This run uses the ASAP7 PDK with modified .lib files. The gates' delay, capacitance and power values were changed, so the results differ from those of the original ASAP7. The other PDK files (.lef, .gds, wire RC) are unchanged.

==> config.mk <==
export PLATFORM = asap7
export DESIGN_NAME = tlb_cmd_sequencer
export DESIGN_NICKNAME = d
export VERILOG_FILES = /design/src/rtl/tlb_cmd_sequencer_pkg.sv /design/src/rtl/tlb_cmd_sequencer.sv
export SDC_FILE = /design/constraint.sdc
export NUM_CORES = 1
export LEC_CHECK = 0
export BUFFER_PORTS_ARGS = -buffer_cell BUFx3_ASAP7_75t_R
export CORE_ASPECT_RATIO = 1.5
export CORE_UTILIZATION = 35
export CORNER = TC
export DETAILED_ROUTE_END_ITERATION = 12
export SLEW_MARGIN = 20
export SYNTH_ARGS = -nofsm -noshare
export SYNTH_HDL_FRONTEND = slang
export SYNTH_SLANG_ARGS = --single-unit
export TC_NLDM_LIB_FILES = /design/modified/asap7sc7p5t_AO_RVT_TT_nldm_211120.lib /design/modified/asap7sc7p5t_INVBUF_RVT_TT_nldm_220122.lib /design/modified/asap7sc7p5t_OA_RVT_TT_nldm_211120.lib /design/modified/asap7sc7p5t_SIMPLE_RVT_TT_nldm_211120.lib /design/modified/asap7sc7p5t_SEQ_RVT_TT_nldm_220123.lib
==> constraint.sdc <==
# times in ps, capacitances in fF
create_clock -name clk -period 725 [get_ports clk]
set_clock_uncertainty 20 [all_clocks]
set_input_delay 36.25 -clock clk [delete_from_list [all_inputs] [get_ports clk]]
set_output_delay 36.25 -clock clk [all_outputs]
set_load 1 [all_outputs]
==> src/rtl/tlb_cmd_sequencer_pkg.sv <==
// Shared TLB definitions: page/ASID widths and the maintenance command encoding
// used by the command sequencer.
package tlb_cmd_sequencer_pkg;

    localparam int PAGE_NUM_BITS = 20;
    localparam int ASID_WIDTH    = 16;

    typedef logic [PAGE_NUM_BITS-1:0] page_index_t;

    typedef enum logic [1:0] {
        INSERT      = 2'd0,
        INVAL_PAGE  = 2'd1,
        INVAL_RANGE = 2'd2,
        INVAL_ALL   = 2'd3
    } tlb_cmd_t;

    // Latched copy of a maintenance command while it waits for / occupies the port.
    typedef struct packed {
        tlb_cmd_t              op;
        page_index_t           vpage;
        logic [ASID_WIDTH-1:0] asid;
        page_index_t           ppage;
        logic                  present;
        logic                  exe_writable;
        logic                  supervisor;
        logic                  glb;
    } cmd_latch_t;

    function automatic logic is_range_op(input tlb_cmd_t op);
        return op == INVAL_RANGE;
    endfunction

endpackage

==> src/rtl/tlb_cmd_sequencer.sv <==
// Arbitrates the single TLB command port between pipeline lookups and software
// maintenance commands, expanding range invalidates into per-page invalidates.
module tlb_cmd_sequencer
    import tlb_cmd_sequencer_pkg::*;
#(
    parameter int STARVE_LIMIT = 4,
    parameter int COUNT_WIDTH  = 8
) (
    input  logic                   clk,
    input  logic                   reset,

    input  logic                   lookup_req,
    input  page_index_t            lookup_vpage,
    input  logic [ASID_WIDTH-1:0]  lookup_asid,
    output logic                   lookup_grant,
    output logic                   lookup_resp_valid,

    input  logic                   cmd_valid,
    output logic                   cmd_ready,
    input  tlb_cmd_t               cmd_op,
    input  page_index_t            cmd_vpage,
    input  logic [ASID_WIDTH-1:0]  cmd_asid,
    input  page_index_t            cmd_ppage,
    input  logic                   cmd_present,
    input  logic                   cmd_exe_writable,
    input  logic                   cmd_supervisor,
    input  logic                   cmd_global,
    input  logic [COUNT_WIDTH-1:0] cmd_count,
    output logic                   cmd_done,

    output logic                   tlb_lookup_en,
    output logic                   tlb_update_en,
    output logic                   tlb_invalidate_en,
    output logic                   tlb_invalidate_all_en,
    output page_index_t            tlb_request_vpage_idx,
    output logic [ASID_WIDTH-1:0]  tlb_request_asid,
    output page_index_t            tlb_update_ppage_idx,
    output logic                   tlb_update_present,
    output logic                   tlb_update_exe_writable,
    output logic                   tlb_update_supervisor,
    output logic                   tlb_update_global,

    output logic [1:0]             fsm_state
);

    localparam logic [1:0] S_IDLE  = 2'd0;
    localparam logic [1:0] S_PEND  = 2'd1;
    localparam logic [1:0] S_SWEEP = 2'd2;
    localparam logic [1:0] S_DONE  = 2'd3;

    // STARVE_LIMIT is bounded to 1..15, so a 4-bit counter always suffices.
    localparam logic [3:0] STARVE_MAX = 4'(STARVE_LIMIT);
    localparam logic [COUNT_WIDTH-1:0] LAST_PAGE = COUNT_WIDTH'(1);

    logic [1:0]             state;
    logic [3:0]             starve_cnt;
    cmd_latch_t             cmd_q;
    logic [COUNT_WIDTH-1:0] remaining;
    logic                   cmd_active;
    logic                   cmd_issue;

    assign cmd_active   = (state == S_PEND) || (state == S_SWEEP);
    assign cmd_issue    = cmd_active && (!lookup_req || (starve_cnt == STARVE_MAX));
    assign lookup_grant = lookup_req && !cmd_issue;

    assign cmd_ready = (state == S_IDLE);
    assign cmd_done  = (state == S_DONE);
    assign fsm_state = state;

    assign tlb_lookup_en         = lookup_grant;
    assign tlb_update_en         = cmd_issue && (cmd_q.op == INSERT);
    assign tlb_invalidate_en     = cmd_issue && ((cmd_q.op == INVAL_PAGE) || (cmd_q.op == INVAL_RANGE));
    assign tlb_invalidate_all_en = cmd_issue && (cmd_q.op == INVAL_ALL);

    assign tlb_update_ppage_idx    = cmd_q.ppage;
    assign tlb_update_present      = cmd_q.present;
    assign tlb_update_exe_writable = cmd_q.exe_writable;
    assign tlb_update_supervisor   = cmd_q.supervisor;
    assign tlb_update_global       = cmd_q.glb;

    // Request fields follow whichever source owns the port; zero when idle.
    always_comb begin
        tlb_request_vpage_idx = '0;
        tlb_request_asid      = '0;
        if (cmd_issue) begin
            tlb_request_vpage_idx = cmd_q.vpage;
            tlb_request_asid      = cmd_q.asid;
        end else if (lookup_grant) begin
            tlb_request_vpage_idx = lookup_vpage;
            tlb_request_asid      = lookup_asid;
        end
    end

    always_ff @(posedge clk or posedge reset) begin
        if (reset) begin
            lookup_resp_valid <= 1'b0;
        end else begin
            lookup_resp_valid <= lookup_grant;
        end
    end

    always_ff @(posedge clk or posedge reset) begin
        if (reset) begin
            state      <= S_IDLE;
            starve_cnt <= '0;
            cmd_q      <= '0;
            remaining  <= '0;
        end else begin
            case (state)
                S_IDLE: begin
                    starve_cnt <= '0;
                    if (cmd_valid) begin
                        cmd_q.op           <= cmd_op;
                        cmd_q.vpage        <= cmd_vpage;
                        cmd_q.asid         <= cmd_asid;
                        cmd_q.ppage        <= cmd_ppage;
                        cmd_q.present      <= cmd_present;
                        cmd_q.exe_writable <= cmd_exe_writable;
                        cmd_q.supervisor   <= cmd_supervisor;
                        cmd_q.glb          <= cmd_global;
                        remaining          <= cmd_count;
                        if (is_range_op(cmd_op) && (cmd_count == '0)) begin
                            state <= S_DONE;
                        end else begin
                            state <= S_PEND;
                        end
                    end
                end
                S_PEND, S_SWEEP: begin
                    if (cmd_issue) begin
                        starve_cnt <= '0;
                        if (is_range_op(cmd_q.op)) begin
                            // Page index wraps naturally at the page-number width.
                            cmd_q.vpage <= cmd_q.vpage + 1'b1;
                            remaining   <= remaining - 1'b1;
                            state       <= (remaining == LAST_PAGE) ? S_DONE : S_SWEEP;
                        end else begin
                            state <= S_DONE;
                        end
                    end else begin
                        starve_cnt <= starve_cnt + 1'b1;
                    end
                end
                default: begin
                    starve_cnt <= '0;
                    state      <= S_IDLE;
                end
            endcase
        end
    end

endmodule

==> asap7_excerpts/config.mk <==
# From asap7/config.mk (excerpt)
# The design's config.mk overrides what is set with ?=.
export DONT_USE_CELLS          = *x1p*_ASAP7* *xp*_ASAP7*
export DONT_USE_CELLS          += SDF* ICG*
export IO_PLACER_H             ?= M4
export IO_PLACER_V             ?= M5
export MIN_ROUTING_LAYER       ?= M2
export MIN_CLK_ROUTING_LAYER   ?= M4
export MAX_ROUTING_LAYER       ?= M7
==> asap7_excerpts/tech.lef <==
# From asap7/lef/asap7_tech_1x_201209.lef (excerpt)
LAYER M1
  TYPE ROUTING ;
  DIRECTION VERTICAL ;
  PITCH 0.036 ;
  WIDTH 0.018 ;
END M1
LAYER M2
  TYPE ROUTING ;
  DIRECTION HORIZONTAL ;
  WIDTH 0.018 ;
  PITCH 0.045 0.036 ;
END M2
LAYER M3
  TYPE ROUTING ;
  DIRECTION VERTICAL ;
  PITCH 0.036 ;
  WIDTH 0.018 ;
END M3
LAYER M4
  TYPE ROUTING ;
  DIRECTION HORIZONTAL ;
  PITCH 0.048 ;
  WIDTH 0.024 ;
END M4
LAYER M5
  TYPE ROUTING ;
  DIRECTION VERTICAL ;
  PITCH 0.048 ;
  WIDTH 0.024 ;
END M5
LAYER M6
  TYPE ROUTING ;
  DIRECTION HORIZONTAL ;
  PITCH 0.064 ;
  WIDTH 0.032 ;
END M6
LAYER M7
  TYPE ROUTING ;
  DIRECTION VERTICAL ;
  PITCH 0.064 ;
  WIDTH 0.032 ;
  TYPE ROUTING ;
  DIRECTION VERTICAL ;
END M7
# From asap7/lef/asap7sc7p5t_28_R_1x_220121a.lef (excerpt)
SITE asap7sc7p5t
  CLASS CORE ;
  SIZE 0.054 BY 0.270 ;
END asap7sc7p5t
==> asap7_excerpts/setRC.tcl <==
# From asap7/setRC.tcl (excerpt)
# kohm/um and fF/um, for estimates until the routed wires are extracted.
set_layer_rc -layer M2 -resistance 4.62311E-02 -capacitance 1.84542E-01
set_layer_rc -layer M3 -resistance 3.63251E-02 -capacitance 1.53955E-01
set_layer_rc -layer M4 -resistance 2.03083E-02 -capacitance 1.89434E-01
set_layer_rc -layer M5 -resistance 1.93005E-02 -capacitance 1.71593E-01
set_layer_rc -layer M6 -resistance 1.18619E-02 -capacitance 1.76146E-01
set_layer_rc -layer M7 -resistance 1.25311E-02 -capacitance 1.47030E-01
set_wire_rc -signal -resistance 3.23151E-02 -capacitance 1.73323E-01
set_wire_rc -clock -resistance 5.13971E-02 -capacitance 1.44549E-01
==> asap7_excerpts/modified/cells.lib <==
/* Modified .lib (not the original ASAP7 values) */
/* Excerpt of the modified library that the flow read. Cells: for some kinds of gate, the type with
   the most instances after synthesis of run 1. It also covers part of the worst setup path after
   synthesis of run 1. Delay tables are given for some arcs of that path, cut to the rows and
   columns near its slews and loads. Of an arc's conditions, only those that set its delay on the
   path are kept. The other tables are samples, cut to their first index points. All files have the
   units and conditions of the first. Other cells, attributes and tables are omitted. */
/* /design/modified/asap7sc7p5t_AO_RVT_TT_nldm_211120.lib (modified) */
library (asap7sc7p5t_AO_RVT_TT_nldm_211120) {
  delay_model : table_lookup;
  capacitive_load_unit (1,ff);
  leakage_power_unit : "1pW";
  time_unit : "1ps";
  voltage_unit : "1V";
  nom_voltage : 0.7;
  lu_table_template (delay_template_7x7_x1) {
    variable_1 : input_net_transition;
    variable_2 : total_output_net_capacitance;
  }
  power_lut_template (power_template_7x7_x1) {
    variable_1 : input_transition_time;
    variable_2 : total_output_net_capacitance;
  }
  cell (AO21x1_ASAP7_75t_R) {
    area : 0.08748;
    leakage_power () {
      value : 206.266;
    }
    pin (Y) {
      direction : output;
      function : "(A1 * A2) + (B)";
      internal_power () {
        related_pin : "B";
        when : "(!A1 * !A2)";
        rise_power (power_template_7x7_x1) {
          index_1 ("5, 10");
          index_2 ("0.72, 1.44, 2.88");
          values ( \
            "0.117244, 0.121946, 0.125796", \
            "0.112418, 0.116855, 0.120846" \
          );
        }
      }
    }
    pin (A1) {
      direction : input;
      capacitance : 0.583826;
    }
    pin (A2) {
      direction : input;
      capacitance : 0.598521;
    }
    pin (B) {
      direction : input;
      capacitance : 0.599274;
    }
  }
  cell (AO21x2_ASAP7_75t_R) {
    area : 0.10206;
    pin (Y) {
      direction : output;
      function : "(A1 * A2) + (B)";
      timing () {
        related_pin : "A2";
        timing_sense : positive_unate;
        timing_type : combinational;
        cell_rise (delay_template_7x7_x1) {
          index_1 ("20, 40, 80");
          index_2 ("1.44, 2.88");
          values ( \
            "41.7897, 48.0302", \
            "50.7856, 57.0182", \
            "62.6205, 68.965" \
          );
        }
      }
    }
    pin (A1) {
      direction : input;
      capacitance : 0.584156;
    }
    pin (A2) {
      direction : input;
      capacitance : 0.60039;
    }
    pin (B) {
      direction : input;
      capacitance : 0.601068;
    }
  }
  cell (AO22x2_ASAP7_75t_R) {
    area : 0.1458;
    pin (Y) {
      direction : output;
      function : "(A1 * A2) + (B1 * B2)";
      timing () {
        related_pin : "B2";
        timing_sense : positive_unate;
        timing_type : combinational;
        when : "(!A1 * A2 * B1)";
        cell_rise (delay_template_7x7_x1) {
          index_1 ("40, 80");
          index_2 ("1.44, 2.88");
          values ( \
            "52.947, 59.4199", \
            "65.328, 71.9739" \
          );
        }
      }
    }
    pin (A1) {
      direction : input;
      capacitance : 0.535704;
    }
    pin (A2) {
      direction : input;
      capacitance : 0.586612;
    }
    pin (B1) {
      direction : input;
      capacitance : 0.573414;
    }
    pin (B2) {
      direction : input;
      capacitance : 0.614136;
    }
  }
}
/* /design/modified/asap7sc7p5t_INVBUF_RVT_TT_nldm_220122.lib (modified) */
library (asap7sc7p5t_INVBUF_RVT_TT_nldm_211120) {
  lu_table_template (delay_template_7x7_x1) {
    variable_1 : input_net_transition;
    variable_2 : total_output_net_capacitance;
  }
  cell (BUFx2_ASAP7_75t_R) {
    area : 0.0729;
    leakage_power () {
      value : 341.065;
    }
    pin (Y) {
      direction : output;
      function : "A";
    }
    pin (A) {
      direction : input;
      capacitance : 0.603735;
    }
  }
  cell (BUFx3_ASAP7_75t_R) {
    area : 0.08748;
    pin (Y) {
      direction : output;
      function : "A";
      timing () {
        related_pin : "A";
        timing_sense : positive_unate;
        timing_type : combinational;
        cell_rise (delay_template_7x7_x1) {
          index_1 ("20, 40");
          index_2 ("5.76, 11.52");
          values ( \
            "49.8779, 64.3082", \
            "59.8096, 74.4218" \
          );
        }
      }
    }
    pin (A) {
      direction : input;
      capacitance : 0.711437;
    }
  }
  cell (INVx1_ASAP7_75t_R) {
    area : 0.04374;
    leakage_power () {
      value : 88.5047;
    }
    pin (Y) {
      direction : output;
      function : "!A";
      timing () {
        related_pin : "A";
        timing_sense : negative_unate;
        timing_type : combinational;
        cell_rise (delay_template_7x7_x1) {
          index_1 ("5, 10, 20");
          index_2 ("0.72, 1.44, 2.88");
          values ( \
            "8.01229, 11.4158, 18.0676", \
            "10.0913, 13.4744, 20.083", \
            "13.4481, 17.7116, 24.5509" \
          );
        }
      }
    }
    pin (A) {
      direction : input;
      capacitance : 0.613729;
    }
  }
}
/* /design/modified/asap7sc7p5t_OA_RVT_TT_nldm_211120.lib (modified) */
library (asap7sc7p5t_OA_RVT_TT_nldm_211120) {
  lu_table_template (delay_template_7x7_x1) {
    variable_1 : input_net_transition;
    variable_2 : total_output_net_capacitance;
  }
  power_lut_template (power_template_7x7_x1) {
    variable_1 : input_transition_time;
    variable_2 : total_output_net_capacitance;
  }
  cell (OA21x2_ASAP7_75t_R) {
    area : 0.10206;
    leakage_power () {
      value : 430.329;
    }
    pin (Y) {
      direction : output;
      function : "(A1 * B) + (A2 * B)";
      timing () {
        related_pin : "A1";
        timing_sense : positive_unate;
        timing_type : combinational;
        cell_rise (delay_template_7x7_x1) {
          index_1 ("5, 10, 20");
          index_2 ("1.44, 2.88");
          values ( \
            "39.3353, 46.2127", \
            "42.1715, 49.0443", \
            "48.3447, 55.1132" \
          );
        }
      }
      internal_power () {
        related_pin : "B";
        when : "(!A1 * A2)";
        rise_power (power_template_7x7_x1) {
          index_1 ("5, 10");
          index_2 ("1.44, 2.88, 5.76");
          values ( \
            "0.168199, 0.176327, 0.184574", \
            "0.164614, 0.172497, 0.180954" \
          );
        }
      }
    }
    pin (A1) {
      direction : input;
      capacitance : 0.504762;
    }
    pin (A2) {
      direction : input;
      capacitance : 0.532251;
    }
    pin (B) {
      direction : input;
      capacitance : 0.521115;
    }
  }
}
/* /design/modified/asap7sc7p5t_SIMPLE_RVT_TT_nldm_211120.lib (modified) */
library (asap7sc7p5t_SIMPLE_RVT_TT_nldm_211120) {
  lu_table_template (delay_template_7x7_x1) {
    variable_1 : input_net_transition;
    variable_2 : total_output_net_capacitance;
  }
  cell (AND3x1_ASAP7_75t_R) {
    area : 0.08748;
    leakage_power () {
      value : 243.839;
    }
    pin (Y) {
      direction : output;
      function : "(A * B * C)";
      timing () {
        related_pin : "C";
        timing_sense : positive_unate;
        timing_type : combinational;
        cell_rise (delay_template_7x7_x1) {
          index_1 ("20, 40, 80");
          index_2 ("0.72, 1.44, 2.88, 5.76");
          values ( \
            "42.9591, 49.1177, 59.7528, 79.236", \
            "47.7472, 54.057, 64.8518, 84.4292", \
            "55.0806, 61.5227, 72.5183, 92.4947" \
          );
        }
      }
    }
    pin (A) {
      direction : input;
      capacitance : 0.460009;
    }
    pin (B) {
      direction : input;
      capacitance : 0.431352;
    }
    pin (C) {
      direction : input;
      capacitance : 0.430786;
    }
  }
  cell (NAND2x1_ASAP7_75t_R) {
    area : 0.08748;
    leakage_power () {
      value : 118.606;
    }
    pin (Y) {
      direction : output;
      function : "(!A) + (!B)";
      timing () {
        related_pin : "A";
        timing_sense : negative_unate;
        timing_type : combinational;
        cell_rise (delay_template_7x7_x1) {
          index_1 ("5, 10");
          index_2 ("0.72, 1.44, 2.88");
          values ( \
            "12.3487, 15.8761, 22.7561", \
            "14.3901, 18.0333, 24.8903" \
          );
        }
      }
    }
    pin (A) {
      direction : input;
      capacitance : 1.0991;
    }
    pin (B) {
      direction : input;
      capacitance : 1.09927;
    }
  }
  cell (NOR2x1_ASAP7_75t_R) {
    area : 0.08748;
    leakage_power () {
      value : 159.202;
    }
    pin (Y) {
      direction : output;
      function : "(!A * !B)";
      timing () {
        related_pin : "A";
        timing_sense : negative_unate;
        timing_type : combinational;
        cell_rise (delay_template_7x7_x1) {
          index_1 ("5, 10");
          index_2 ("0.72, 1.44, 2.88");
          values ( \
            "18.7072, 24.3624, 35.5031", \
            "21.738, 27.4378, 38.6364" \
          );
        }
      }
    }
    pin (A) {
      direction : input;
      capacitance : 0.761034;
    }
    pin (B) {
      direction : input;
      capacitance : 0.773057;
    }
  }
  cell (OR2x2_ASAP7_75t_R) {
    area : 0.08748;
    leakage_power () {
      value : 198.246;
    }
    pin (Y) {
      direction : output;
      function : "(A) + (B)";
      timing () {
        related_pin : "A";
        timing_sense : positive_unate;
        timing_type : combinational;
        cell_rise (delay_template_7x7_x1) {
          index_1 ("5, 10, 20");
          index_2 ("1.44, 2.88, 5.76");
          values ( \
            "21.3067, 25.1918, 32.1418", \
            "23.3383, 27.2418, 34.195", \
            "27.2161, 31.0692, 38.0196" \
          );
        }
      }
    }
    pin (A) {
      direction : input;
      capacitance : 0.456045;
    }
    pin (B) {
      direction : input;
      capacitance : 0.468688;
    }
  }
  cell (TIEHIx1_ASAP7_75t_R) {
    area : 0.04374;
    leakage_power () {
      value : 1.90273;
    }
    pin (H) {
      direction : output;
      function : "1";
    }
  }
  cell (XOR2x2_ASAP7_75t_R) {
    area : 0.16038;
    leakage_power () {
      value : 469.018;
    }
    pin (Y) {
      direction : output;
      function : "(A * !B) + (!A * B)";
      timing () {
        related_pin : "A";
        timing_sense : negative_unate;
        timing_type : combinational;
        when : "B";
        cell_rise (delay_template_7x7_x1) {
          index_1 ("40, 80");
          index_2 ("2.88, 5.76");
          values ( \
            "76.8825, 87.7627", \
            "89.343, 100.204" \
          );
        }
      }
    }
    pin (A) {
      direction : input;
      capacitance : 0.764295;
    }
    pin (B) {
      direction : input;
      capacitance : 0.806786;
    }
  }
}
/* /design/modified/asap7sc7p5t_SEQ_RVT_TT_nldm_220123.lib (modified) */
library (asap7sc7p5t_SEQ_RVT_TT_nldm_220123) {
  lu_table_template (delay_template_7x7) {
    variable_1 : input_net_transition;
    variable_2 : total_output_net_capacitance;
  }
  power_lut_template (passive_power_template_7x1) {
    variable_1 : input_transition_time;
  }
  cell (DFFASRHQNx1_ASAP7_75t_R) {
    area : 0.37908;
    leakage_power () {
      value : 363.579;
    }
    pin (QN) {
      direction : output;
      function : "IQN";
      timing () {
        related_pin : "CLK";
        timing_sense : non_unate;
        timing_type : rising_edge;
        cell_fall (delay_template_7x7) {
          index_1 ("5, 10");
          index_2 ("2.88, 5.76");
          values ( \
            "73.9377, 88.7098", \
            "75.8399, 90.612" \
          );
        }
      }
    }
    pin (CLK) {
      direction : input;
      capacitance : 0.36569;
      internal_power () {
        when : "(!D * !RESETN * !SETN * !QN)";
        rise_power (passive_power_template_7x1) {
          index_1 ("5, 10");
          values ( \
            "0.424552, 0.419932" \
          );
        }
      }
    }
    pin (D) {
      direction : input;
      capacitance : 0.443726;
    }
    pin (RESETN) {
      direction : input;
      capacitance : 0.584434;
    }
    pin (SETN) {
      direction : input;
      capacitance : 0.852766;
    }
    ff (IQN,IQNN) {
      clear : "!SETN";
      clocked_on : "CLK";
      next_state : "!D";
      preset : "!RESETN";
    }
  }
}
The following results are with the modified .lib, not the original.
# [Word level (Yosys, flattened, before mapping)]
# Index checks and enable logic that the tools add are counted.
[classes] n_addsub=3 eq_ne=12 muxes=20 n_reduce_logical=19
[op_table] cell="20-bit 2-to-1 mux" n=4
[op_table] cell="60-bit 2-to-1 mux" n=1
[op_table] cell="20-bit one-hot mux with 2 select lines" n=1
[op_table] cell="16-bit 2-to-1 mux" n=2
[op_table] cell="8-bit 2-to-1 mux" n=3
[op_table] cell="20-bit by 1-bit adder with 20-bit output (second input constant)" n=1
[op_table] cell="8-bit one-hot mux with 2 select lines" n=1
[op_table] cell="2-bit equality test (second input constant)" n=5
[op_table] cell="8-bit by 1-bit equality test with 1-bit output (second input constant)" n=1
[op_table] cell="8-bit zero test" n=1
[op_table] cell="4-bit 2-to-1 mux" n=2
[op_table] cell="8-bit by 1-bit subtractor with 8-bit output (second input constant)" n=1
[op_table] cell="1-bit logical AND" n=6
[op_table] cell="2-bit 2-to-1 mux" n=3
[op_table] cell="2-bit inequality test (second input constant)" n=3
[op_table] cell="4-bit by 1-bit adder with 4-bit output (second input constant)" n=1
[op_table] cell="2-bit by 1-bit equality test with 1-bit output (second input constant)" n=2
[op_table] cell="4-bit by 3-bit equality test with 1-bit output (second input constant)" n=1
[op_table] cell="2-bit zero test" n=2
[op_table] cell="2-bit one-hot mux with 2 select lines" n=1
[op_table] cell="2-bit AND reduction" n=2
[op_table] cell="4-bit AND reduction" n=1
[op_table] cell="1-bit logical OR" n=3
[op_table] cell="1-bit zero test" n=2
[op_table] cell="other kinds (3)" n=4
[totals] register_bits=77 out_inout_bits=70 elab_cells=66

# [Logic depth before layout (Yosys ltp)]
# Gate-level depths: netlist of run 1.
[depth] depth_word=7 ltp_mapped=7 mapped_depth_nobuf=5

# [Least setup slack after synthesis of run 1]
# No wires, ideal clock.
[synth_timing] kind="reg-to-reg" startpoint="register state[1], in the netlist fsm_state[1]" endpoint="register cmd_q[42] (netlist bit)" arrival_time_ps=431.8 path_slack_ps=245.8 stages_incl_launch_ff=7 synth_period_minus_slack_ps=479.2 path_cell_list="DFFASRHQNx1 -> XOR2x2 -> AND3x1 -> AO21x2 -> BUFx6f -> BUFx3 -> AO22x2"
[synth_via] elab_chain_len=5 elab_cells_between_ends=12 classes_between="eq/ne: 5; mux: 1; reduce/logical: 6"
[synth_rtl] element="start: declaration" line_no="tlb_cmd_sequencer.sv:55" text="logic [1:0] state;"
[synth_rtl] element="start signal: assignment" line_no="tlb_cmd_sequencer.sv:136" text="state <= (remaining == LAST_PAGE) ? S_DONE : S_SWEEP;"
[synth_rtl] element="2-bit by 1-bit equality test with 1-bit output or 2-bit equality test (tied branches)" line_no="tlb_cmd_sequencer.sv:62, tlb_cmd_sequencer.sv:109"
[synth_rtl] element="1-bit logical OR" line_no="tlb_cmd_sequencer.sv:62" text="assign cmd_active = (state == S_PEND) || (state == S_SWEEP);"
[synth_rtl] element="1-bit logical AND" line_no="tlb_cmd_sequencer.sv:63" text="assign cmd_issue = cmd_active && (!lookup_req || (starve_cnt == STARVE_MAX));"
[synth_rtl] element="2-bit inequality test (no line)"
[synth_rtl] element="4-bit AND reduction (no line)"
[synth_rtl] element="end: declaration" line_no="tlb_cmd_sequencer.sv:57" text="cmd_latch_t cmd_q;"
# Several ways; a longest one is shown, not always the timed one.
# A chain may end at the register's enable or synchronous reset.

# [Worst setup path in the final report of run 1]
[layout_timing] startpoint="register starve_cnt[0]" endpoint="output port tlb_request_vpage_idx[4]"
[layout_via] elab_chain_len=7
[layout_rtl] element="start: declaration" line_no="tlb_cmd_sequencer.sv:56" text="logic [3:0] starve_cnt;"
[layout_rtl] element="start signal: assignment" line_no="tlb_cmd_sequencer.sv:141" text="starve_cnt <= starve_cnt + 1'b1;"
[layout_rtl] element="4-bit by 3-bit equality test with 1-bit output *" line_no="tlb_cmd_sequencer.sv:63"
[layout_rtl] element="1-bit logical OR *" line_no="tlb_cmd_sequencer.sv:63"
[layout_rtl] element="1-bit logical AND *" line_no="tlb_cmd_sequencer.sv:63"
[layout_rtl] element="1-bit zero test" line_no="tlb_cmd_sequencer.sv:64" text="assign lookup_grant = lookup_req && !cmd_issue;"
[layout_rtl] element="1-bit logical AND" line_no="tlb_cmd_sequencer.sv:64"
[layout_rtl] element="20-bit 2-to-1 mux" line_no="tlb_cmd_sequencer.sv:88" text="end else if (lookup_grant) begin"
[layout_rtl] element="20-bit 2-to-1 mux *" line_no="tlb_cmd_sequencer.sv:85" text="if (cmd_issue) begin"
[layout_rtl] element="end: declaration" line_no="tlb_cmd_sequencer.sv:35" text="output page_index_t tlb_request_vpage_idx,"
# Mark *: on every way between the ends. The rest lies on a longest branch, timed or not.

# [Cells and area after synthesis of run 1, for the excerpt's cell types]
[synth_cells_by_type] cell_type="DFFASRHQNx1" n=77 area_um2=29.189
[synth_cells_by_type] cell_type="INVx1" n=75 area_um2=3.280
[synth_cells_by_type] cell_type="AO21x1" n=61 area_um2=5.336
[synth_cells_by_type] cell_type="AND3x1" n=53 area_um2=4.636
[synth_cells_by_type] cell_type="OA21x2" n=46 area_um2=4.695
[synth_cells_by_type] cell_type="BUFx2" n=46 area_um2=3.353
[synth_cells_by_type] cell_type="OR2x2" n=45 area_um2=3.937
[synth_cells_by_type] cell_type="NAND2x1" n=11 area_um2=0.962
[synth_cells_by_type] cell_type="AO22x2" n=10 area_um2=1.458
[synth_cells_by_type] cell_type="NOR2x1" n=8 area_um2=0.700
[synth_cells_by_type] cell_type="XOR2x2" n=4 area_um2=0.642
[synth_cells_by_type] cell_type="BUFx3" n=4 area_um2=0.350
[synth_cells_by_type] cell_type="AO21x2" n=1 area_um2=0.102
[synth_cells_by_type] cell_type="TIEHIx1" n=1 area_um2=0.044
[synth_cells_by_type] cell_type="types not in the excerpt (20)" n=95 area_um2=11.052
[synth_cells_by_type] cell_type="total" n=537 area_um2=69.736

# [Slew, load and delay along the worst setup path after synthesis of run 1]
# No wires, ideal clock.
[synth_launch] kind="reg-to-reg" launch_clk_at_ps=0.0
[synth_arcs] cell_type="DFFASRHQNx1" pins="CLK to QN" edge_in_out="rise to fall" input_transition_ps=0.0 output_load_fF=4.94 arc_delay_ps=82.6
[synth_arcs] cell_type="XOR2x2" pins="A to Y" edge_in_out="fall to rise" input_transition_ps=56.4 output_load_fF=3.72 arc_delay_ps=85.1
[synth_arcs] cell_type="AND3x1" pins="C to Y" edge_in_out="rise to rise" input_transition_ps=38.4 output_load_fF=1.61 arc_delay_ps=55.0
[synth_arcs] cell_type="AO21x2" pins="A2 to Y" edge_in_out="rise to rise" input_transition_ps=34.5 output_load_fF=1.36 arc_delay_ps=47.9
[synth_arcs] cell_type="BUFx6f" pins="A to Y" edge_in_out="rise to rise" input_transition_ps=20.5 output_load_fF=8.85 arc_delay_ps=45.4
[synth_arcs] cell_type="BUFx3" pins="A to Y" edge_in_out="rise to rise" input_transition_ps=32.2 output_load_fF=8.54 arc_delay_ps=62.9
[synth_arcs] cell_type="AO22x2" pins="B2 to Y" edge_in_out="rise to rise" input_transition_ps=54.2 output_load_fF=0.44 arc_delay_ps=52.8
[synth_path_end] arrival_time_ps=431.8 required_time_ps=677.6 path_slack_ps=245.8

The following results are with the modified .lib, not the original.
==> results of run 1 <==
==> layout by cell type, fill, tap and decap left out, drive strengths merged, types with 2 or more instances in the layout <==
cell type | Yosys | routed
BUF | 54 | 391
DFFASRHQN | 77 | 77
TIEHI | 1 | 77
INV | 75 | 77
AO21 | 62 | 62
AND3 | 53 | 53
OA21 | 46 | 46
OR2 | 45 | 45
AO32 | 14 | 14
AO22 | 13 | 13
OR3 | 12 | 12
AND2 | 12 | 12
OAI21 | 12 | 12
NAND2 | 11 | 11
NOR2 | 8 | 8
AOI21 | 8 | 8
OR4 | 7 | 7
AOI22 | 6 | 6
AND4 | 5 | 5
XOR2 | 4 | 4
OR5 | 2 | 2
OAI22 | 2 | 2
OA211 | 2 | 2
==> cells by family after synthesis <==
family          after synthesis  share of synthesized area (%)
flops                        77                           41.9
xor+xnor                      5                           1.15
other cells                   1                         0.0627
simple gates                157                           20.2
buf+inv                     129                           11.0
compound gates              168                           25.7
==> timing repair <==
action / 4_1_cts / 5_1_grt
hold buffers: 178 / 6
endpoints found under the setup margin: 0 / 0
endpoints found under the hold margin: 107 / 6
gates resized for setup: 0 / 0
==> area by class of cell <==
type                            count  area [um2]  area share (%)
Clock buffer                       14        1.68            1.60
Clock inverter                      2       0.175           0.167
Inverter                           75        3.30            3.14
Multi-Input combinational cell    330        32.8            31.3
Sequential cell                    77        29.2            27.8
Tap cell                          126        3.67            3.50
Tie cell                           77        3.37            3.21
Timing Repair Buffer              377        30.7            29.3
==> report_power, final <==
part | switching [uW] | internal, uW
registers | 41.5 | 334
logic | 242 | 371
clock network | 40.3 | 55.8
total | 324 | 761
==> sequential cells by signal, summed over array words and instances (netlist names) <==
signal and count:
fsm_state 2, cmd_q 38, tlb_update_ppage_idx 20, lookup_resp_valid 1, tlb_update_supervisor 1, remaining 8
tlb_update_present 1, starve_cnt 4, tlb_update_global 1, tlb_update_exe_writable 1
==> stage by stage <==
step	utilization (%)	cell area, um2
after floorplan	-	73.1
after global placement	45.5	88.6
after detailed placement	45.5	88.6
after CTS	53.1	103
after global routing	53.9	105
final	53.9	105
==> tightest hold or removal path, cell delays in order <==
cell	delay, ps
BUFx2	28
BUFx3	34
BUFx2	37
OAI21x1	26
AOI22x1	18
==> final timing paths <==
check / endpoint / slack (ps) / depth (start not counted)
worst max-delay path: tlb_request_vpage_idx[4] / 93 / 7
worst min-delay path: remaining[4]$_DFFE_PP0P_ / 5 / 5
worst max register to register: remaining[3]$_DFFE_PP0P_ / 144 / 6
worst min register to register: cmd_q[49]$_DFFE_PP0P_ / 57 / 1
max in group asynchronous: cmd_q[33]$_DFFE_PP0P_ / 516 / 7
min in group asynchronous: tlb_update_ppage_idx[2]$_DFFE_PP0P_ / 13 / 5
==> layer usage <==
metal | up-vias | GRT usage (%) | share of wire (%)
M1 | 2549 | - | -
M7 | - | 0 | 0
M6 | 0 | 0 | 0
M5 | 0 | 3.80 | 5.5
M3 | 407 | 20.1 | 52
M4 | 123 | 2.54 | 8.2
M2 | 3473 | 18.1 | 34
==> flow_summary_export.csv, run 1 <==
group,metric,value,unit
run_status,status,"finished, final reports clean",
sta,whs,5.00,ps
setup_path,worstPathArrival,576,ps
setup_path,start_kind,"register",
setup_path,crit_buf_inv,2,
route,m2_length,664,um
min_path,min_from,"cmd_count[4]",
clocking,clk_pin_slew,43,ps
global_route,grt_pass1_vias,6624,
logic_synthesis,syn_area,69.7,um2
floorplan,num_io_pins,180,
global_route,grt_pass1_wl,3060,um
logic_synthesis,synthArstFlopShare,100,%
placed_design,io_buffers,179,
setup_path,startpoint,"starve_cnt[0]$_DFF_PP0_",
sta,tightest_slew,208,ps
layout,drive_above_1_share,54.3,%
route,firstDrtPassIters,4,
logic_synthesis,netlist_top_cells_count,"DFFASRHQNx1, INVx1, AO21x1, AND3x1",
layout,final_cells,1078,
floorplan,fp-row-count,63,
clocking,htree_levels,3,
route,routedWlPerCell,1.79,um
setup_path,critPathMaxFanout,17,
floorplan,start_util,35.8,%
logic_synthesis,syn_inst,537,
floorplan,die_area,261,um2
floorplan,die_w,13.5,um
floorplan,die_h,19.3,um
placed_design,post-dp-hpwl,1350,um
sta,slew_viol_final,0,
setup_path,worstSetupEndpointType,"output pin",
logic_synthesis,yosysTopAreaCell,"DFFASRHQNx1",
clocking,clock_sinks,77,
layout,nets,1057,
setup_path,path_class,"reg -> out",
route,m3_length,1000,um
placed_design,post-place-cells,870,
clocking,clock-root-buffer,"BUFx4",
sta,finalSetupTns,0,ps
logic_synthesis,yosys_most_used_dff,"DFFASRHQNx1",
route,first_iter_violations,213,
logic_synthesis,synth.most_common_cell,"DFFASRHQNx1",
placed_design,dp_slack,151,ps
sta,fmax,1580,MHz
global_route,grt_max_degree,46,
clocking,ctsLongestPathBuffers,2,
setup_path,critPathSlowestCell,"DFFASRHQNx1",
route,wl_m4,158,um
min_path,min_path_type,"in -> reg",
logic_synthesis,ys_seq_elements,77,
route,drc,0,
flow_run,max-cap-violations,0,
floorplan,core,195,um2
setup_path,rr_startpoint,"fsm_state[1]$_DFFE_PP0P_",
global_route,overflow,0,
sta,setup_violations,0,
route,ant_nets,0,
route,viasPerCell,6.08,
power,power.density,10300,nW/um2
power,p_leak,0.168,uW
logic_synthesis,ys_warn_count,1,
power,peakVddDrop,2.45,mV
sta,worst_slack,93.2,ps
sta,finalCritPeriodShare,87.1,%
logic_synthesis,synth_top_area_share,41.9,%
setup_path,critPathTopFamily,"simple AND/OR/NAND/NOR gates",
layout,diodes,0,
logic_synthesis,avgSynthCellArea,0.130,um2
global_route,grt_use_total,9.16,%
clocking,cts_tree,"done",
clocking,worstSkewPairLatency,131,ps
layout,fillers,1066,
layout,area_delta_synth_final,50.4,%
route,via_count,6552,
sta,maxSlewHeadroom,35.1,%
setup_path,cp.required,669,ps
placed_design,place_congestion,0.566,
setup_path,max_stage_delay,97,ps
sta,rsz0062_at_grt,"false",
logic_synthesis,synth_area_leaders,"DFFASRHQNx1, AO21x1, OA21x2, AND3x1, OR2x2",
route,wirelength,1930,um
power,total_power,1080,uW
clocking,cts_setup_buffers,0,
setup_path,worstPathCellList,"AND2x2 > AO31x2 > NAND2x1 > BUFx4f > AND3x1 > AO21x1 > BUFx3",
sta,period_minus_slack,632,ps
logic_synthesis,synth_cell_types,34,
logic_synthesis,yosysSeqAreaShare,41.9,%
clocking,numCtsBuffers,9,
sta,hold_violations,0,
Power figures use the tool's default switching activity.
==> inputs of run 2 (changes only) <==
--- a/config.mk
+++ b/config.mk
@@ -10,6 +10,7 @@
 export CORE_UTILIZATION = 35
 export CORNER = TC
 export DETAILED_ROUTE_END_ITERATION = 12
+export PLACE_DENSITY_LB_ADDON = 0.3
 export SLEW_MARGIN = 20
 export SYNTH_ARGS = -nofsm -noshare
 export SYNTH_HDL_FRONTEND = slang
The following results are with the modified .lib, not the original.
==> flow_summary_export.csv, run 2 (same netlist as run 1, synthesis figures left out) <==
group,metric,value,unit
floorplan,die_h,19.3,um
min_path,min_path_type,"in -> reg",
setup_path,worstPathArrival,624,ps
floorplan,die_w,13.5,um
sta,fmax,1470,MHz
route,viasPerCell,6.20,
setup_path,r2r_cells,6,
setup_path,worstPathCellList,"XOR2x2 > BUFx6f > NAND2x2 > BUFx4f > AND3x1 > AO21x1 > BUFx3",
setup_path,path_class,"reg -> out",
global_route,grt_max_degree,56,
clocking,htree_levels,3,
power,p_comb_share,56.2,%
power,p_seq_share,34.1,%
power,netSwitchingPower,329,uW
route,ant_nets,0,
route,routedWlPerCell,1.77,um
layout,diodes,0,
clocking,ctsLongestPathBuffers,2,
sta,finalSetupTns,0,ps
power,pwr-share-clk,9.7,%
setup_path,max_stage_delay,101,ps
global_route,grt_pass1_vias,6607,
power,power.density,10300,nW/um2
setup_path,critPathMaxFanout,41,
route,m2_length,625,um
global_route,grt_pass1_wl,3050,um
floorplan,fp-row-count,63,
min_path,hold_depth,5,
route,firstDrtPassIters,3,
layout,largest_register,"cmd_q",
sta,rsz0062_at_grt,"false",
floorplan,num_io_pins,180,
power,peakVddDrop,3.55,mV
setup_path,critPathTopFamily,"buffers and inverters",
clocking,clk_pin_slew,47,ps
sta,period_minus_slack,680,ps
clocking,cts_tree,"done",
route,m3_length,1010,um
setup_path,critPathSlowestCell,"DFFASRHQNx1",
setup_path,crit_buf_inv,3,
layout,regArea,29.2,um2
floorplan,die_area,261,um2
placed_design,post-dp-hpwl,1370,um
sta,setup_violations,0,
placed_design,place_congestion,0.563,
setup_path,start_kind,"register",
layout,final_common_cell,"BUFx2",
layout,largest_register_ffs,38,
sta,finalCritPeriodShare,93.8,%
power,internal_power,760,uW
setup_path,cp.required,669,ps
power,p_leak,0.169,uW
clocking,clock-root-buffer,"BUFx4",
setup_path,path_depth,7,
setup_path,worstSetupEndpointType,"output pin",
layout,nets,1061,
global_route,grt_use_total,9.06,%
floorplan,start_util,35.8,%
layout,drive_above_1_share,54.6,%
sta,tightest_slew,221,ps
run_status,status,"finished, final reports clean",
flow_run,max-cap-violations,0,
global_route,overflow,0,
layout,multi_input_area,32.9,um2
clocking,cts_setup_buffers,0,
sta,hold_violations,0,
clocking,numCtsBuffers,9,
sta,slew_viol_final,0,
floorplan,core,195,um2
route,wl_m4,178,um
route,wirelength,1920,um
clocking,worstSkewPairLatency,134,ps
layout,area_delta_synth_final,51.2,%
route,drc,0,
route,first_iter_violations,108,
layout,fillers,1016,
clocking,clock_sinks,77,
route,via_count,6709,
layout,fin_util,54.2,%
placed_design,io_buffers,179,
layout,mostFrequentLayoutCells,"BUFx2, BUFx3, DFFASRHQNx1, TIEHIx1, INVx1",
sta,maxSlewHeadroom,30.9,%
power,p_sw_share,30.2,%
## run 2: changes by cell type in the layout (fill, tap and decap cells not counted), sizes merged
cell	change
BUF	+1
INV	+3
## run 2: final timing paths
kind | from | endpoint | slack, ps
max in group asynchronous | reset | lookup_resp_valid$_DFF_PP0_ | 365
worst max-delay path | fsm_state[1]$_DFFE_PP0P_ | tlb_request_vpage_idx[12] | 45
worst min-delay path | cmd_count[4] | remaining[4]$_DFFE_PP0P_ | 7
worst max register to register | fsm_state[0]$_DFFE_PP0P_ | cmd_q[54]$_DFFE_PP0P_ | 102
worst min register to register | cmd_q[49]$_DFFE_PP0P_ | cmd_q[49]$_DFFE_PP0P_ | 57
min in group asynchronous | reset | remaining[3]$_DFFE_PP0P_ | 39
## run 2: power groups by stage
stage               clock [uW]  sequential, uW  combinational (uW)
floorplan                    0             370                 425
finish                     105             371                 612
global route               111             376                 639
CTS                        107             372                 605
detailed placement           0             380                 536
global placement             0             378                 527
## run 2: area by class of cell
| type | instances | area share (%) |
|---|---|---|
| clock buffer | 11 | 1.48 |
| clock inverter | 5 | 0.470 |
| inverter | 75 | 3.12 |
| multi-input combinational | 330 | 31.2 |
| sequential | 77 | 27.7 |
| tap | 126 | 3.48 |
| tie | 77 | 3.19 |
| timing repair buffer | 381 | 29.3 |
## run 2: routing by layer
layer / vias to the layer above / global-route usage [%] / part of all wire [%]
M1: 2557 / - / -
M2: 3581 / 17.9 / 33
M3: 456 / 20.1 / 53
M4: 115 / 2.32 / 9.3
M5: 0 / 3.58 / 5.5
M6: 0 / 0 / 0
M7: - / 0 / 0
## run 2: worst register-to-register path: cells and delay by family (launching register included)
family | cells | stage delay, ps
buffers and inverters | 1 | 120
flip-flops | 1 | 99
AO/OA/AOI/OAI | 3 | 240
AND/OR/NAND/NOR | 1 | 54
XOR/XNOR | 1 | 83
## run 2: metrics by stage
step	worst slack [ps]	std cells	power (uW)	hold WS (ps)	area [um2]
floorplan	246	613	795	36.2	73.1
global placement	90.7	870	905	58.0	88.5
CTS	3.02	1066	1080	-38.5	104
finish	44.7	1082	1090	7.11	105
detailed placement	110	872	916	60.4	88.8
global route	21.5	1082	1130	1.13	105
## run 2: repair_timing
item | 4_1_cts | 5_1_grt
pin swaps | 0 | 0
cloned | 0 | 0
endpoints found under the setup margin | 38 | 35
resized for setup | 4 | 2
endpoints found under the hold margin | 125 | 17
hold buffers | 178 | 12
==> inputs of run 3 (changes only) <==
--- a/config.mk
+++ b/config.mk
@@ -10,6 +10,7 @@
 export CORE_UTILIZATION = 35
 export CORNER = TC
 export DETAILED_ROUTE_END_ITERATION = 12
+export HOLD_SLACK_MARGIN = 10.0
 export PLACE_DENSITY_LB_ADDON = 0.3
 export SLEW_MARGIN = 20
 export SYNTH_ARGS = -nofsm -noshare
The following results are with the modified .lib, not the original.
==> flow_summary_export.csv, run 3 (same netlist as run 1, synthesis figures left out) <==
group,metric,value,unit
layout,largest_register,"cmd_q",
route,drc,0,
route,m2_length,635,um
sta,rsz0062_at_grt,"false",
setup_path,r2r_cells,6,
power,power.density,10400,nW/um2
setup_path,reg2reg_setup_slack,103,ps
layout,fillers,1017,
min_path,min_path_type,"in -> reg",
setup_path,max_stage_delay,101,ps
placed_design,post-place-cells,872,
layout,final_cells,1088,
clocking,clock-root-buffer,"BUFx4",
sta,worst_slack,44.2,ps
route,first_iter_violations,109,
layout,mostFrequentLayoutCells,"BUFx2, BUFx3, DFFASRHQNx1, TIEHIx1, INVx1",
layout,fin_util,54.4,%
min_path,hold_depth,4,
clocking,worstSkewPairLatency,133,ps
placed_design,dp_slack,110,ps
flow_run,max-cap-violations,0,
sta,finalCritPeriodShare,93.9,%
placed_design,io_buffers,179,
setup_path,path_class,"reg -> out",
sta,setup_violations,0,
floorplan,num_io_pins,180,
clocking,cts_setup_buffers,0,
global_route,overflow,0,
sta,tightest_slew,222,ps
route,wl_m4,172,um
global_route,grt_use_total,9.06,%
floorplan,die_h,19.3,um
global_route,grt_pass1_vias,6586,
clocking,numCtsBuffers,9,
route,m3_length,1000,um
sta,hold_violations,0,
layout,regArea,29.2,um2
floorplan,die_w,13.5,um
setup_path,critPathSlowestCell,"DFFASRHQNx1",
route,ant_nets,0,
setup_path,critPathMaxFanout,41,
route,routedWlPerCell,1.76,um
global_route,grt_pass1_wl,3050,um
clocking,clock_sinks,77,
setup_path,worstPathCellList,"XOR2x2 > BUFx6f > NAND2x2 > BUFx4f > AND3x1 > AO21x1 > BUFx3",
setup_path,reg2reg_to,"cmd_q[54]$_DFFE_PP0P_",
sta,maxSlewHeadroom,30.8,%
sta,fmax,1470,MHz
power,peakVddDrop,3.54,mV
sta,finalSetupTns,0,ps
layout,largest_register_ffs,38,
layout,drive_above_1_share,54.9,%
sta,whs,18.5,ps
setup_path,cp.required,669,ps
layout,diodes,0,
setup_path,worstPathArrival,625,ps
route,via_count,6700,
run_status,status,"finished, final reports clean",
clocking,ctsLongestPathBuffers,2,
min_path,min_to,"cmd_q[51]$_DFFE_PP0P_",
route,firstDrtPassIters,2,
global_route,grt_max_degree,56,
floorplan,fp-row-count,63,
clocking,clk_pin_slew,47,ps
sta,slew_viol_final,0,
clocking,htree_levels,3,
floorplan,die_area,261,um2
route,wirelength,1920,um
layout,nets,1067,
floorplan,start_util,35.8,%
placed_design,post-dp-hpwl,1370,um
route,viasPerCell,6.16,
power,p_leak,0.171,uW
clocking,cts_tree,"done",
floorplan,core,195,um2
sta,period_minus_slack,681,ps
layout,area_delta_synth_final,51.9,%
setup_path,rr_startpoint,"fsm_state[0]$_DFFE_PP0P_",
setup_path,worstSetupEndpointType,"output pin",
layout,multi_input_area,32.9,um2
setup_path,start_kind,"register",
placed_design,place_congestion,0.563,
min_path,min_from,"cmd_valid",
layout,final_common_cell,"BUFx2",
[run 3: cell count changes in the layout (fill, tap and decap cells not counted), sizes merged]
cell and delta:
BUF +6
[run 3: critical path, delay by kind of cell, from the launching register on]
family	cells	cell delay, ps
buffers and inverters	3	173
xor gates and xnor gates	1	74
DFF	1	101
and+or+nand+nor	2	98
AOI/OAI and AO/OA	1	36
[run 3: per-stage QoR]
step | total power [uW] | cell area [um2]
floorplan | 795 | 73.1
global placement | 905 | 88.5
detailed placement | 916 | 88.8
CTS | 1090 | 104
global route | 1140 | 106
finish | 1100 | 106
[run 3: routing by layer]
metal	track usage (%)	share of wire [%]	up-vias
M1	-	-	2569
M2	17.9	33	3586
M3	20.0	52	431
M4	2.27	9.0	114
M5	3.70	5.5	0
M6	0	0	0
M7	0	0	-
[run 3: area by class of cell]
type | count | share of cell area, %
clock buffers | 11 | 1.47
clock inverters | 5 | 0.468
inverters | 75 | 3.11
multi-input cells | 330 | 31.1
flip-flops and latches | 77 | 27.6
well taps | 126 | 3.47
tie cells | 77 | 3.18
repair buffers | 387 | 29.6
[run 3: how the worst max path moves through the flow]
| stage | end | start | cells after the start |
|---|---|---|---|
| after floorplan | cmd_q[42]$_DFFE_PP0P_ | fsm_state[1]$_DFFE_PP0P_ | 6 |
| after global placement | tlb_request_vpage_idx[9] | fsm_state[1]$_DFFE_PP0P_ | 6 |
| after detailed placement | tlb_request_vpage_idx[12] | fsm_state[1]$_DFFE_PP0P_ | 5 |
| after CTS | tlb_request_vpage_idx[12] | fsm_state[1]$_DFFE_PP0P_ | 7 |
| after global routing | tlb_request_vpage_idx[6] | fsm_state[1]$_DFFE_PP0P_ | 7 |
| final | tlb_request_vpage_idx[12] | fsm_state[1]$_DFFE_PP0P_ | 7 |
[run 3: report_power, final]
group / internal (uW) / switching, uW
logic: 378 / 244
clock network: 59.1 / 46.2
registers: 331 / 40.7
[run 3: repair_timing]
action | 4_1_cts | 5_1_grt
hold buffers | 178 | 18
setup endpoints to repair | 38 | 35
resized for setup | 4 | 2
pin swaps | 0 | 0
hold endpoints to repair | 125 | 19
